--- src/rtl/led_pattern_sequencer.sv ---
// Drives four user LEDs in blink, running-light, breathing (PWM) or off mode.
// A debounced push-button steps through the modes; a prescaler paces the patterns.
module led_pattern_sequencer #(
    parameter int TICK_DIV    = 25000000,
    parameter int DEB_CYCLES  = 1000000,
    parameter int PWM_BITS    = 8,
    parameter int BREATHE_DIV = 100000
) (
    input  logic       clk,
    input  logic       rst_n,
    input  logic       key_n,
    output logic [3:0] led,
    output logic [1:0] mode,
    output logic       step_tick
);
    localparam int TICK_W = $clog2(TICK_DIV);
    localparam int DEB_W  = $clog2(DEB_CYCLES);
    localparam int BR_W   = $clog2(BREATHE_DIV);

    localparam logic [1:0] MODE_BLINK   = 2'd0;
    localparam logic [1:0] MODE_RUN     = 2'd1;
    localparam logic [1:0] MODE_BREATHE = 2'd2;
    localparam logic [1:0] MODE_OFF     = 2'd3;

    localparam logic DIR_UP   = 1'b0;
    localparam logic DIR_DOWN = 1'b1;

    localparam logic [PWM_BITS-1:0] DUTY_MAX = '1;

    logic                sync1_q, sync1_d;
    logic                sync2_q, sync2_d;
    logic                key_state_q, key_state_d;
    logic [DEB_W-1:0]    deb_cnt_q, deb_cnt_d;
    logic                key_press_q, key_press_d;
    logic [1:0]          mode_q, mode_d;
    logic [TICK_W-1:0]   tick_cnt_q, tick_cnt_d;
    logic [3:0]          pattern_q, pattern_d;
    logic [PWM_BITS-1:0] duty_q, duty_d;
    logic                dir_q, dir_d;
    logic [PWM_BITS-1:0] pwm_cnt_q, pwm_cnt_d;
    logic [BR_W-1:0]     br_cnt_q, br_cnt_d;
    logic [3:0]          led_q, led_d;

    assign step_tick = (tick_cnt_q == TICK_W'(TICK_DIV - 1));

    // A new key level is accepted only after it has differed from the accepted level for DEB_CYCLES cycles.
    always_comb begin
        sync1_d     = key_n;
        sync2_d     = sync1_q;
        key_state_d = key_state_q;
        deb_cnt_d   = '0;
        if (sync2_q != key_state_q) begin
            if (deb_cnt_q == DEB_W'(DEB_CYCLES - 1)) begin
                key_state_d = sync2_q;
            end else begin
                deb_cnt_d = deb_cnt_q + 1'b1;
            end
        end
        key_press_d = key_state_q & ~key_state_d;
    end

    always_comb begin
        mode_d     = mode_q;
        tick_cnt_d = step_tick ? '0 : tick_cnt_q + 1'b1;
        pattern_d  = pattern_q;
        duty_d     = duty_q;
        dir_d      = dir_q;
        pwm_cnt_d  = pwm_cnt_q + 1'b1;
        br_cnt_d   = br_cnt_q;
        if (key_press_q) begin
            // Mode change restarts every timebase, so a coincident step is dropped.
            mode_d     = mode_q + 2'd1;
            tick_cnt_d = '0;
            br_cnt_d   = '0;
            pwm_cnt_d  = '0;
            duty_d     = '0;
            dir_d      = DIR_UP;
            pattern_d  = (mode_d == MODE_RUN) ? 4'b0001 : 4'b0000;
        end else begin
            case (mode_q)
                MODE_BLINK: begin
                    if (step_tick) pattern_d = ~pattern_q;
                end
                MODE_RUN: begin
                    if (step_tick) pattern_d = {pattern_q[2:0], pattern_q[3]};
                end
                MODE_BREATHE: begin
                    if (br_cnt_q == BR_W'(BREATHE_DIV - 1)) begin
                        br_cnt_d = '0;
                        if (dir_q == DIR_UP) begin
                            if (duty_q == DUTY_MAX) begin
                                dir_d  = DIR_DOWN;
                                duty_d = duty_q - 1'b1;
                            end else begin
                                duty_d = duty_q + 1'b1;
                            end
                        end else begin
                            if (duty_q == '0) begin
                                dir_d  = DIR_UP;
                                duty_d = PWM_BITS'(1);
                            end else begin
                                duty_d = duty_q - 1'b1;
                            end
                        end
                    end else begin
                        br_cnt_d = br_cnt_q + 1'b1;
                    end
                end
                default: pattern_d = 4'b0000;
            endcase
        end
    end

    always_comb begin
        case (mode_q)
            MODE_BLINK, MODE_RUN: led_d = pattern_q;
            MODE_BREATHE:         led_d = {4{pwm_cnt_q < duty_q}};
            default:              led_d = 4'b0000;
        endcase
    end

    always_ff @(posedge clk or negedge rst_n) begin
        if (!rst_n) begin
            sync1_q     <= 1'b1;
            sync2_q     <= 1'b1;
            key_state_q <= 1'b1;
            deb_cnt_q   <= '0;
            key_press_q <= 1'b0;
            mode_q      <= MODE_BLINK;
            tick_cnt_q  <= '0;
            pattern_q   <= 4'b0000;
            duty_q      <= '0;
            dir_q       <= DIR_UP;
            pwm_cnt_q   <= '0;
            br_cnt_q    <= '0;
            led_q       <= 4'b0000;
        end else begin
            sync1_q     <= sync1_d;
            sync2_q     <= sync2_d;
            key_state_q <= key_state_d;
            deb_cnt_q   <= deb_cnt_d;
            key_press_q <= key_press_d;
            mode_q      <= mode_d;
            tick_cnt_q  <= tick_cnt_d;
            pattern_q   <= pattern_d;
            duty_q      <= duty_d;
            dir_q       <= dir_d;
            pwm_cnt_q   <= pwm_cnt_d;
            br_cnt_q    <= br_cnt_d;
            led_q       <= led_d;
        end
    end

    assign led  = led_q;
    assign mode = mode_q;

endmodule

--- config.mk ---
export PLATFORM = ihp-sg13g2
export DESIGN_NAME = led_pattern_sequencer
export DESIGN_NICKNAME = d
export VERILOG_FILES = /design/src/rtl/led_pattern_sequencer.sv
export SDC_FILE = /design/constraint.sdc
export NUM_CORES = 1
export LEC_CHECK = 0
export ABC_AREA = 1
export BUFFER_PORTS_ARGS = -buffer_cell sg13g2_buf_2
export CORE_ASPECT_RATIO = 1.5
export CORE_MARGIN = 20
export CORE_UTILIZATION = 34
export CTS_BUF_LIST = sg13g2_buf_2 sg13g2_buf_4 sg13g2_buf_8
export DETAILED_ROUTE_END_ITERATION = 6
export GPL_ROUTABILITY_DRIVEN = 0
export SLEW_MARGIN = 20
export SYNTH_ARGS = -nofsm -noshare
export SYNTH_HDL_FRONTEND = slang
export SYNTH_SLANG_ARGS = --single-unit
--- constraint.sdc ---
create_clock -name clk -period 4.9 [get_ports clk]
set_input_delay 0.98 -clock clk [delete_from_list [all_inputs] [get_ports clk]]
set_output_delay 0.98 -clock clk [all_outputs]
set_load 0.005 [all_outputs]
==> flow_metrics.env, run 1 <==
export IMPL_status="finished with violations"
export IMPL_violations="max-fanout violations"
export IMPL_yosys_top_cells_count="dfrbpq_1, inv_1, nor2_1"
export IMPL_register_area_um2=4556
export IMPL_grt_pass1_wl_mm=20.36
export IMPL_drv_fanout=1
export IMPL_finalSetupTns_ns=0
export IMPL_dp_hpwl_mm=9.053
export IMPL_dr_wl_metal4_um=278
export IMPL_p_leak_nw=940.3
export IMPL_worstPathArrival_ns=1.24
export IMPL_wl_metal2_mm=6.918
export IMPL_hold_violations=0
export IMPL_clk_path_buf_depth=2
export IMPL_grt_max_degree=17
export IMPL_ant_nets=0
export IMPL_synth_area_leaders="dfrbpq_1, nor2_1, nor3_1, inv_1, nand2_1"
export IMPL_max_freq_mhz=449.7
export IMPL_ios=10
export IMPL_clock_skew_final_ns=0.003433
export IMPL_postCtsSetupBuffers=0
export IMPL_die_area_um2=38660
export IMPL_multiInputGateArea_um2=3157
export IMPL_via_per_inst=6.081
export IMPL_clk_pin_slew_ns=0.03
export IMPL_placedInstanceArea_um2=8461
export IMPL_synth_ff_type="dfrbpq_1"
export IMPL_post_cts_resized=0
export IMPL_rsz0062_at_grt="no"
export IMPL_well_tap_count=0
export IMPL_grt_pass1_vias=3581
export IMPL_synth_seq_area_share_pct=55.09
export IMPL_fill_cells=1512
export IMPL_drt_initial_drc_count=174
export IMPL_hp_class="flip-flop to flip-flop"
export IMPL_start_util_pct=35.24
export IMPL_yosys_area_top_type_share_pct=55.09
export IMPL_wl_metal3_mm=4.765
export IMPL_final_layout_size_suffix_gt1_share_pct=7.445
export IMPL_final_util_pct=37.82
export IMPL_vias=3594
export IMPL_drc_errors=0
export IMPL_worstPathRequired_ns=3.92
export IMPL_ys_ff_latch=93
export IMPL_design_area_um2=8878
export IMPL_finalNetCount=593
export IMPL_max_cap_viol_count=0
export IMPL_antenna_found_initial=0
export IMPL_synth_area_leader_cell="dfrbpq_1"
export IMPL_grt_usage_pct=4.376
export IMPL_fin_cells=591
export IMPL_cts_tree="built"
export IMPL_cts_root_buffer="buf_8"
export IMPL_timing_final_crit_share_pct=45.38
export IMPL_cts_sinks=93
export IMPL_syn_nets=550
export IMPL_die_w_um=167.3
export IMPL_die_y_um=231.0
export IMPL_synthesis_instances=547
export IMPL_synth_warnings=1
export IMPL_firstDrtPassIters=4
export IMPL_synth_cell_types=27
export IMPL_cts_hold_buffers_added=0
export IMPL_placed_cells=571
export IMPL_syn_to_final_growth_pct=7.350
export IMPL_dr_max_layer_used="Metal4"
export IMPL_clock_latency_ns=0.23
export IMPL_setup_viol=0
export IMPL_avgSynthCellArea_um2=15.12
export IMPL_syn_area_um2=8270
export IMPL_vdd_drop_max_uv=1553
export IMPL_maxSlewViolCount=0
export IMPL_grt_overflow_total=0
export IMPL_n_antenna_cell=0
export IMPL_wire_per_inst_um=20.24
export IMPL_path_class="flip-flop to output port"
export IMPL_tightest_slew_ns=0.3134
export IMPL_cts_buffers=17
export IMPL_holdWs_ns=0.1924
export IMPL_core_um2=23470
export IMPL_period_minus_slack_ns=2.224
export IMPL_relSlewSlack_pct=87.50
export IMPL_portBuffers=9
export IMPL_path_max_fanout=5
export IMPL_power_density_nw_per_um2=166.4
export IMPL_routed_wl_mm=11.96
export IMPL_cp_end_kind="output port"
export IMPL_cts_htree_levels=4
export IMPL_rows=49
export IMPL_startpoint_type="flip-flop"
==> cell usage in the layout (no fill, tap or decap), drive strengths merged <==
| cell | count |
|---|---|
| a21oi | 24 |
| inv | 96 |
| nor2 | 93 |
| nand2 | 56 |
| nand2b | 3 |
| xnor2 | 8 |
| nand3 | 27 |
| and4 | 2 |
| a221oi | 1 |
| and2 | 4 |
| xor2 | 1 |
| or4 | 1 |
| buf | 48 |
| a22oi | 10 |
| mux2 | 1 |
| dfrbpq | 93 |
| o21ai | 36 |
| nor3 | 63 |
| nand3b | 1 |
| nor4 | 5 |
| nor2b | 9 |
| nand4 | 9 |
==> cell type report <==
type	count	area share [%]
Clock buffer	17	4.517
Multi-Input combinational cell	354	35.56
Inverter	93	5.702
Clock inverter	3	0.1839
Sequential cell	93	51.32
Timing Repair Buffer	31	2.718
==> final timing paths <==
| path | from | end | slack, ns | cells past startpoint |
|---|---|---|---|---|
| hold reg to reg | sync1_q$_DFF_PN1_ | sync2_q$_DFF_PN1_ | 0.19 | 0 |
| min in group asynchronous | rst_n | tick_cnt_q[23]$_DFF_PN0_ | 0.96 | 1 |
| setup / recovery | tick_cnt_q[19]$_DFF_PN0_ | step_tick | 2.68 | 5 |
| setup reg to reg | deb_cnt_q[0]$_DFF_PN0_ | deb_cnt_q[19]$_DFF_PN0_ | 3.04 | 11 |
| max in group asynchronous | rst_n | deb_cnt_q[2]$_DFF_PN0_ | 3.20 | 4 |
| hold / removal | sync1_q$_DFF_PN1_ | sync2_q$_DFF_PN1_ | 0.19 | 0 |
==> metal layers <==
metal | global-route usage [%] | up-vias
Metal1 | - | 1962
Metal2 | 11.82 | 1570
Metal3 | 6.310 | 62
Metal4 | 0 | 0
Metal5 | 0 | -
==> critical path: stages, from the launching register on <==
cell,delay (ns)
dfrbpq_1,0.22
inv_1,0.08
nor3_1,0.23
nand3_1,0.12
nor4_1,0.22
buf_2,0.15
==> logic make-up after synthesis <==
| kind of cell | Yosys count | share of synthesized area, % |
|---|---|---|
| AND/OR/NAND/NOR | 273 | 28.30 |
| buffers and inverters | 100 | 6.736 |
| flip-flops | 93 | 55.09 |
| AO/OA/AOI/OAI | 71 | 8.070 |
| XOR/XNOR | 9 | 1.580 |
| multiplexers | 1 | 0.2194 |
==> stage by stage <==
step	setup WS, ns	power, mW
after floorplan	3.194	1.036
after global placement	2.967	1.049
after detailed placement	2.930	1.049
after CTS	2.665	1.489
after global routing	2.544	1.517
final	2.676	1.478
==> power by group <==
part           internal, mW  switching (mW)
registers              1.02        0.000842
logic               0.00318          0.0126
clock network         0.254           0.184
==> registers in the layout, indices dropped and copies added (netlist names) <==
register,count
pattern_q,4
duty_q,8
mode,2
key_press_q,1
dir_q,1
br_cnt_q,17
led,4
pwm_cnt_q,8
sync2_q,1
sync1_q,1
deb_cnt_q,20
tick_cnt_q,25
key_state_q,1
Note: power is estimated with default switching activity, not from simulation.
==> inputs of run 2 (changes only) <==
- clock period: 4.9 -> 2.25 ns (I/O delays scaled with it)
==> flow_metrics.env, run 2 (same netlist as run 1, synthesis figures left out) <==
export IMPL_wire_per_inst_um=21.01
export IMPL_tightest_slew_ns=0.3023
export IMPL_post_cts_resized=0
export IMPL_power_density_nw_per_um2=361.4
export IMPL_well_tap_count=0
export IMPL_dr_wl_metal4_um=204
export IMPL_rows=49
export IMPL_cts_sinks=93
export IMPL_period_minus_slack_ns=1.844
export IMPL_drv_fanout=1
export IMPL_relSlewSlack_pct=87.95
export IMPL_cp_end_kind="flip-flop"
export IMPL_cts_hold_buffers_added=0
export IMPL_maxSlewViolCount=0
export IMPL_dp_hpwl_mm=9.478
export IMPL_core_um2=23470
export IMPL_syn_to_final_growth_pct=7.547
export IMPL_setup_ws_ns=0.4060
export IMPL_vias=3670
export IMPL_postCtsSetupBuffers=0
export IMPL_grt_usage_pct=4.655
export IMPL_worstPathRequired_ns=2.36
export IMPL_clock_skew_final_ns=0.003058
export IMPL_max_flop_register="tick_cnt_q"
export IMPL_finalNetCount=595
export IMPL_max_freq_mhz=542.3
export IMPL_cts_tree="built"
export IMPL_clock_latency_ns=0.23
export IMPL_ant_nets=0
export IMPL_cts_root_buffer="buf_8"
export IMPL_wl_metal3_mm=4.722
export IMPL_setup_viol=0
export IMPL_clk_pin_slew_ns=0.03
export IMPL_final_layout_size_suffix_gt1_share_pct=7.589
export IMPL_drc_errors=0
export IMPL_grt_max_degree=17
export IMPL_final_cell_mix="inv_1, dfrbpq_1, nor2_1"
export IMPL_startpoint_type="flip-flop"
export IMPL_vdd_drop_max_uv=4145
export IMPL_portBuffers=9
export IMPL_hold_violations=0
export IMPL_p_leak_nw=941.0
export IMPL_wl_metal2_mm=7.525
export IMPL_antenna_found_initial=0
export IMPL_die_w_um=167.3
export IMPL_worstPathArrival_ns=1.95
export IMPL_layout_commonest_cell="inv_1"
export IMPL_drt_initial_drc_count=230
export IMPL_largest_reg_flops=25
export IMPL_cts_buffers=17
export IMPL_routed_wl_mm=12.46
export IMPL_fill_cells=1508
export IMPL_status="finished with violations"
export IMPL_start_util_pct=35.24
export IMPL_n_antenna_cell=0
export IMPL_grt_pass1_vias=3640
export IMPL_grt_overflow_total=0
export IMPL_finalSetupTns_ns=0
export IMPL_holdWs_ns=0.1951
export IMPL_cts_htree_levels=4
export IMPL_dp_slack_ns=0.4324
export IMPL_path_max_fanout=7
export IMPL_path_class="flip-flop to flip-flop"
export IMPL_rsz0062_at_grt="no"
export IMPL_firstDrtPassIters=4
export IMPL_ios=10
export IMPL_top_regs="tick_cnt_q x25, deb_cnt_q x20, br_cnt_q x17"
export IMPL_die_y_um=231.0
export IMPL_die_area_um2=38660
export IMPL_via_per_inst=6.189
export IMPL_grt_pass1_wl_mm=21.34
export IMPL_max_cap_viol_count=0
export IMPL_violations="max-fanout violations"
export IMPL_timing_final_crit_share_pct=81.96
export IMPL_hp_class="flip-flop to flip-flop"
export IMPL_clk_path_buf_depth=2
-- run 2: changes by cell type in the layout (fill, tap and decap cells not counted) --
| cell | change |
|---|---|
| buf_2 | +1 |
| buf_1 | +1 |
-- run 2: worst paths after layout --
check | startpoint | slack [ns] | endpoint | cells after the start
max | tick_cnt_q[0]$_DFF_PN0_ | 0.41 | tick_cnt_q[20]$_DFF_PN0_ | 13
max in group asynchronous | rst_n | 1.12 | deb_cnt_q[5]$_DFF_PN0_ | 4
min in group asynchronous | rst_n | 0.47 | tick_cnt_q[14]$_DFF_PN0_ | 1
min reg2reg | sync1_q$_DFF_PN1_ | 0.20 | sync2_q$_DFF_PN1_ | 0
min | sync1_q$_DFF_PN1_ | 0.20 | sync2_q$_DFF_PN1_ | 0
max reg2reg | tick_cnt_q[0]$_DFF_PN0_ | 0.41 | tick_cnt_q[20]$_DFF_PN0_ | 13
-- run 2: cell type report --
type | instances | area, um2 | area share (%)
clock buffers | 17 | 401.0 | 4.508
clock inverters | 3 | 16.33 | 0.1836
inverters | 93 | 506.2 | 5.692
multi-input cells | 354 | 3157 | 35.50
flip-flops and latches | 93 | 4556 | 51.22
repair buffers | 33 | 257.6 | 2.897
-- run 2: routing by layer --
layer	GRT usage, %	up-vias	share of wire, %
Metal1	-	1962	-
Metal2	12.92	1642	60
Metal3	6.444	64	38
Metal4	0	2	1.6
Metal5	0	-	0.048
-- run 2: worst max-delay path, stage by stage, from the launching register on --
cell	delay [ns]
dfrbpq_1	0.20
nand3_1	0.14
nor3_2	0.14
nand2_2	0.10
nor2_2	0.10
nand2_2	0.07
nor2b_2	0.08
nand2_2	0.07
nor2_2	0.12
nand3_1	0.18
nor3_2	0.23
nand2_2	0.09
a21oi_1	0.08
nor2b_1	0.11
-- run 2: stage by stage --
step,area (um2),utilization (%),total power [mW],cells
floorplan,8270,-,2.257,547
global placement,8477,36.12,2.285,573
detailed placement,8477,36.12,2.286,573
CTS,8894,37.89,3.242,593
global route,8894,37.89,3.310,593
finish,8894,37.89,3.215,593
-- run 2: where the power goes --
part	switching [mW]	internal, mW	total (mW)
combinational	0.0283	0.00759	0.0359
sequential	0.00198	2.23	2.23
clock	0.396	0.554	0.951
total	0.426	2.79	3.21
==> inputs of run 3 (changes only) <==
- clock period: 2.25 -> 1.87 ns (I/O delays scaled with it)
==> flow_metrics.env, run 3 (same netlist as run 1, synthesis figures left out) <==
export IMPL_well_tap_count=0
export IMPL_clock_skew_final_ns=0.008232
export IMPL_setup_ws_ns=0.1127
export IMPL_rrSetupSlack_ns=0.11
export IMPL_via_per_inst=5.946
export IMPL_layout_commonest_cell="inv_1"
export IMPL_min_to="sync2_q$_DFF_PN1_"
export IMPL_finalSetupTns_ns=0
export IMPL_timing_final_crit_share_pct=93.97
export IMPL_dp_hpwl_mm=9.364
export IMPL_hold_violations=0
export IMPL_wire_per_inst_um=20.06
export IMPL_startpoint_type="flip-flop"
export IMPL_grt_overflow_total=0
export IMPL_clk_path_buf_depth=2
export IMPL_grt_pass1_wl_mm=20.43
export IMPL_tightest_slew_ns=0.2757
export IMPL_grt_pass1_vias=3500
export IMPL_power_density_nw_per_um2=426.1
export IMPL_register_area_um2=4558
export IMPL_vias=3645
export IMPL_path_class="flip-flop to flip-flop"
export IMPL_critPathLaunch="deb_cnt_q[0]$_DFF_PN0_"
export IMPL_final_layout_size_suffix_gt1_share_pct=8.320
export IMPL_clk_pin_slew_ns=0.03
export IMPL_n_antenna_cell=0
export IMPL_drc_errors=0
export IMPL_hold_start="sync1_q$_DFF_PN1_"
export IMPL_violations="max-fanout violations"
export IMPL_core_um2=23470
export IMPL_clock_latency_ns=0.23
export IMPL_portBuffers=9
export IMPL_top_regs="tick_cnt_q x25, deb_cnt_q x20, br_cnt_q x17"
export IMPL_cts_buffers=17
export IMPL_rows=49
export IMPL_ant_nets=0
export IMPL_status="finished with violations"
export IMPL_rr_worst_depth=13
export IMPL_firstDrtPassIters=4
export IMPL_setup_viol=0
export IMPL_maxSlewViolCount=0
export IMPL_largest_reg_flops=25
export IMPL_cp_end_kind="flip-flop"
export IMPL_syn_to_final_growth_pct=9.807
export IMPL_pwr_share_clk_pct=29.5
export IMPL_wl_metal3_mm=4.752
export IMPL_holdWs_ns=0.1915
export IMPL_start_util_pct=35.24
export IMPL_ios=10
export IMPL_die_w_um=167.3
export IMPL_relSlewSlack_pct=89.01
export IMPL_p_seq_share_pct=69.3
export IMPL_max_cap_viol_count=0
export IMPL_vdd_drop_max_uv=4037
export IMPL_r2r_end="deb_cnt_q[17]$_DFF_PN0_"
export IMPL_drt_initial_drc_count=151
export IMPL_max_flop_register="tick_cnt_q"
export IMPL_intPower_mw=3.356
export IMPL_die_y_um=231.0
export IMPL_netSwitchingFraction_pct=13.26
export IMPL_antenna_found_initial=0
export IMPL_cts_root_buffer="buf_8"
export IMPL_finalNetCount=615
export IMPL_cts_tree="built"
export IMPL_multiInputGateArea_um2=3179
export IMPL_hold_depth=0
export IMPL_comb_power_share_pct=1.1
export IMPL_die_area_um2=38660
export IMPL_routed_wl_mm=12.30
export IMPL_final_cell_mix="inv_1, dfrbpq_1, nor2_1"
export IMPL_cts_htree_levels=4
export IMPL_cts_sinks=93
export IMPL_power_mw=3.870
export IMPL_cts_hold_buffers_added=0
export IMPL_power_switching_uw=512.9
export IMPL_hp_class="flip-flop to flip-flop"
export IMPL_period_minus_slack_ns=1.757
export IMPL_worstPathRequired_ns=1.96
export IMPL_wl_metal2_mm=7.196
export IMPL_grt_usage_pct=4.439
export IMPL_p_leak_nw=935.2
export IMPL_final_util_pct=38.69
export IMPL_path_max_fanout=4
export IMPL_grt_max_degree=17
export IMPL_dr_wl_metal4_um=350
export IMPL_dr_max_layer_used="Metal4"
export IMPL_dp_slack_ns=0.08213
export IMPL_drv_fanout=1
export IMPL_worstPathArrival_ns=1.85
export IMPL_r2r_start="deb_cnt_q[0]$_DFF_PN0_"
export IMPL_fill_cells=1473
export IMPL_max_freq_mhz=569.1
-- run 3: changes by cell type in the layout (fill, tap and decap cells not counted) --
cell      delta
buf_2        +1
dfrbpq_1     -1
buf_1       +18
nor3_1       -3
nor3_2       +3
dfrbpq_2     +1
buf_8        +1
-- run 3: repair_timing --
action,4_1_cts,5_1_grt
setup buffers,0,13
setup endpoints to repair,0,11
endpoints found under the hold margin,0,0
gates resized for setup,0,4
-- run 3: worst max-delay path, stage by stage (launching register included) --
cell and delay [ns]:
dfrbpq_1 0.20, nand2_2 0.08, nor3_2 0.12, nand4_1 0.12, buf_2 0.11, nor3_2 0.12
nand3_1 0.17, nor3_2 0.14, nand3_1 0.17, buf_1 0.11, nor2_2 0.07, and2_1 0.10
nor2_1 0.04, nor3_1 0.08
-- run 3: layout make-up --
cell class                 count  share of cell area [%]
sequential                    93                   50.19
multi-input combinational    354                   35.01
inverter                      93                   5.574
timing repair buffer          53                   4.635
clock buffer                  17                   4.416
clock inverter                 3                  0.1798
-- run 3: worst max-delay path by stage --
stage | endpoint | slack [ns]
global route | deb_cnt_q[17]$_DFF_PN0_ | -0.008
finish | deb_cnt_q[17]$_DFF_PN0_ | 0.11
global placement | tick_cnt_q[23]$_DFF_PN0_ | 0.17
CTS | tick_cnt_q[20]$_DFF_PN0_ | 0.05
floorplan | deb_cnt_q[19]$_DFF_PN0_ | 0.31
detailed placement | tick_cnt_q[20]$_DFF_PN0_ | 0.08
-- run 3: metal layers --
metal | GRT usage [%] | vias to the layer above
Metal1 | - | 1999
Metal2 | 12.16 | 1592
Metal3 | 6.212 | 54
Metal4 | 0.06877 | 0
Metal5 | 0 | -
-- run 3: power groups by stage --
stage / combinational [mW] / clock (mW) / sequential (mW)
floorplan: 0.00756 / 0 / 2.71
global placement: 0.0444 / 0 / 2.71
detailed placement: 0.0456 / 0 / 2.71
CTS: 0.0458 / 1.18 / 2.68
global route: 0.0500 / 1.25 / 2.68
finish: 0.0443 / 1.14 / 2.68
-- run 3: through the flow --
stage               cell area [um2]  cells
global placement               8528    580
CTS                            8945    600
global route                   9081    613
finish                         9081    613
floorplan                      8270    547
detailed placement             8528    580
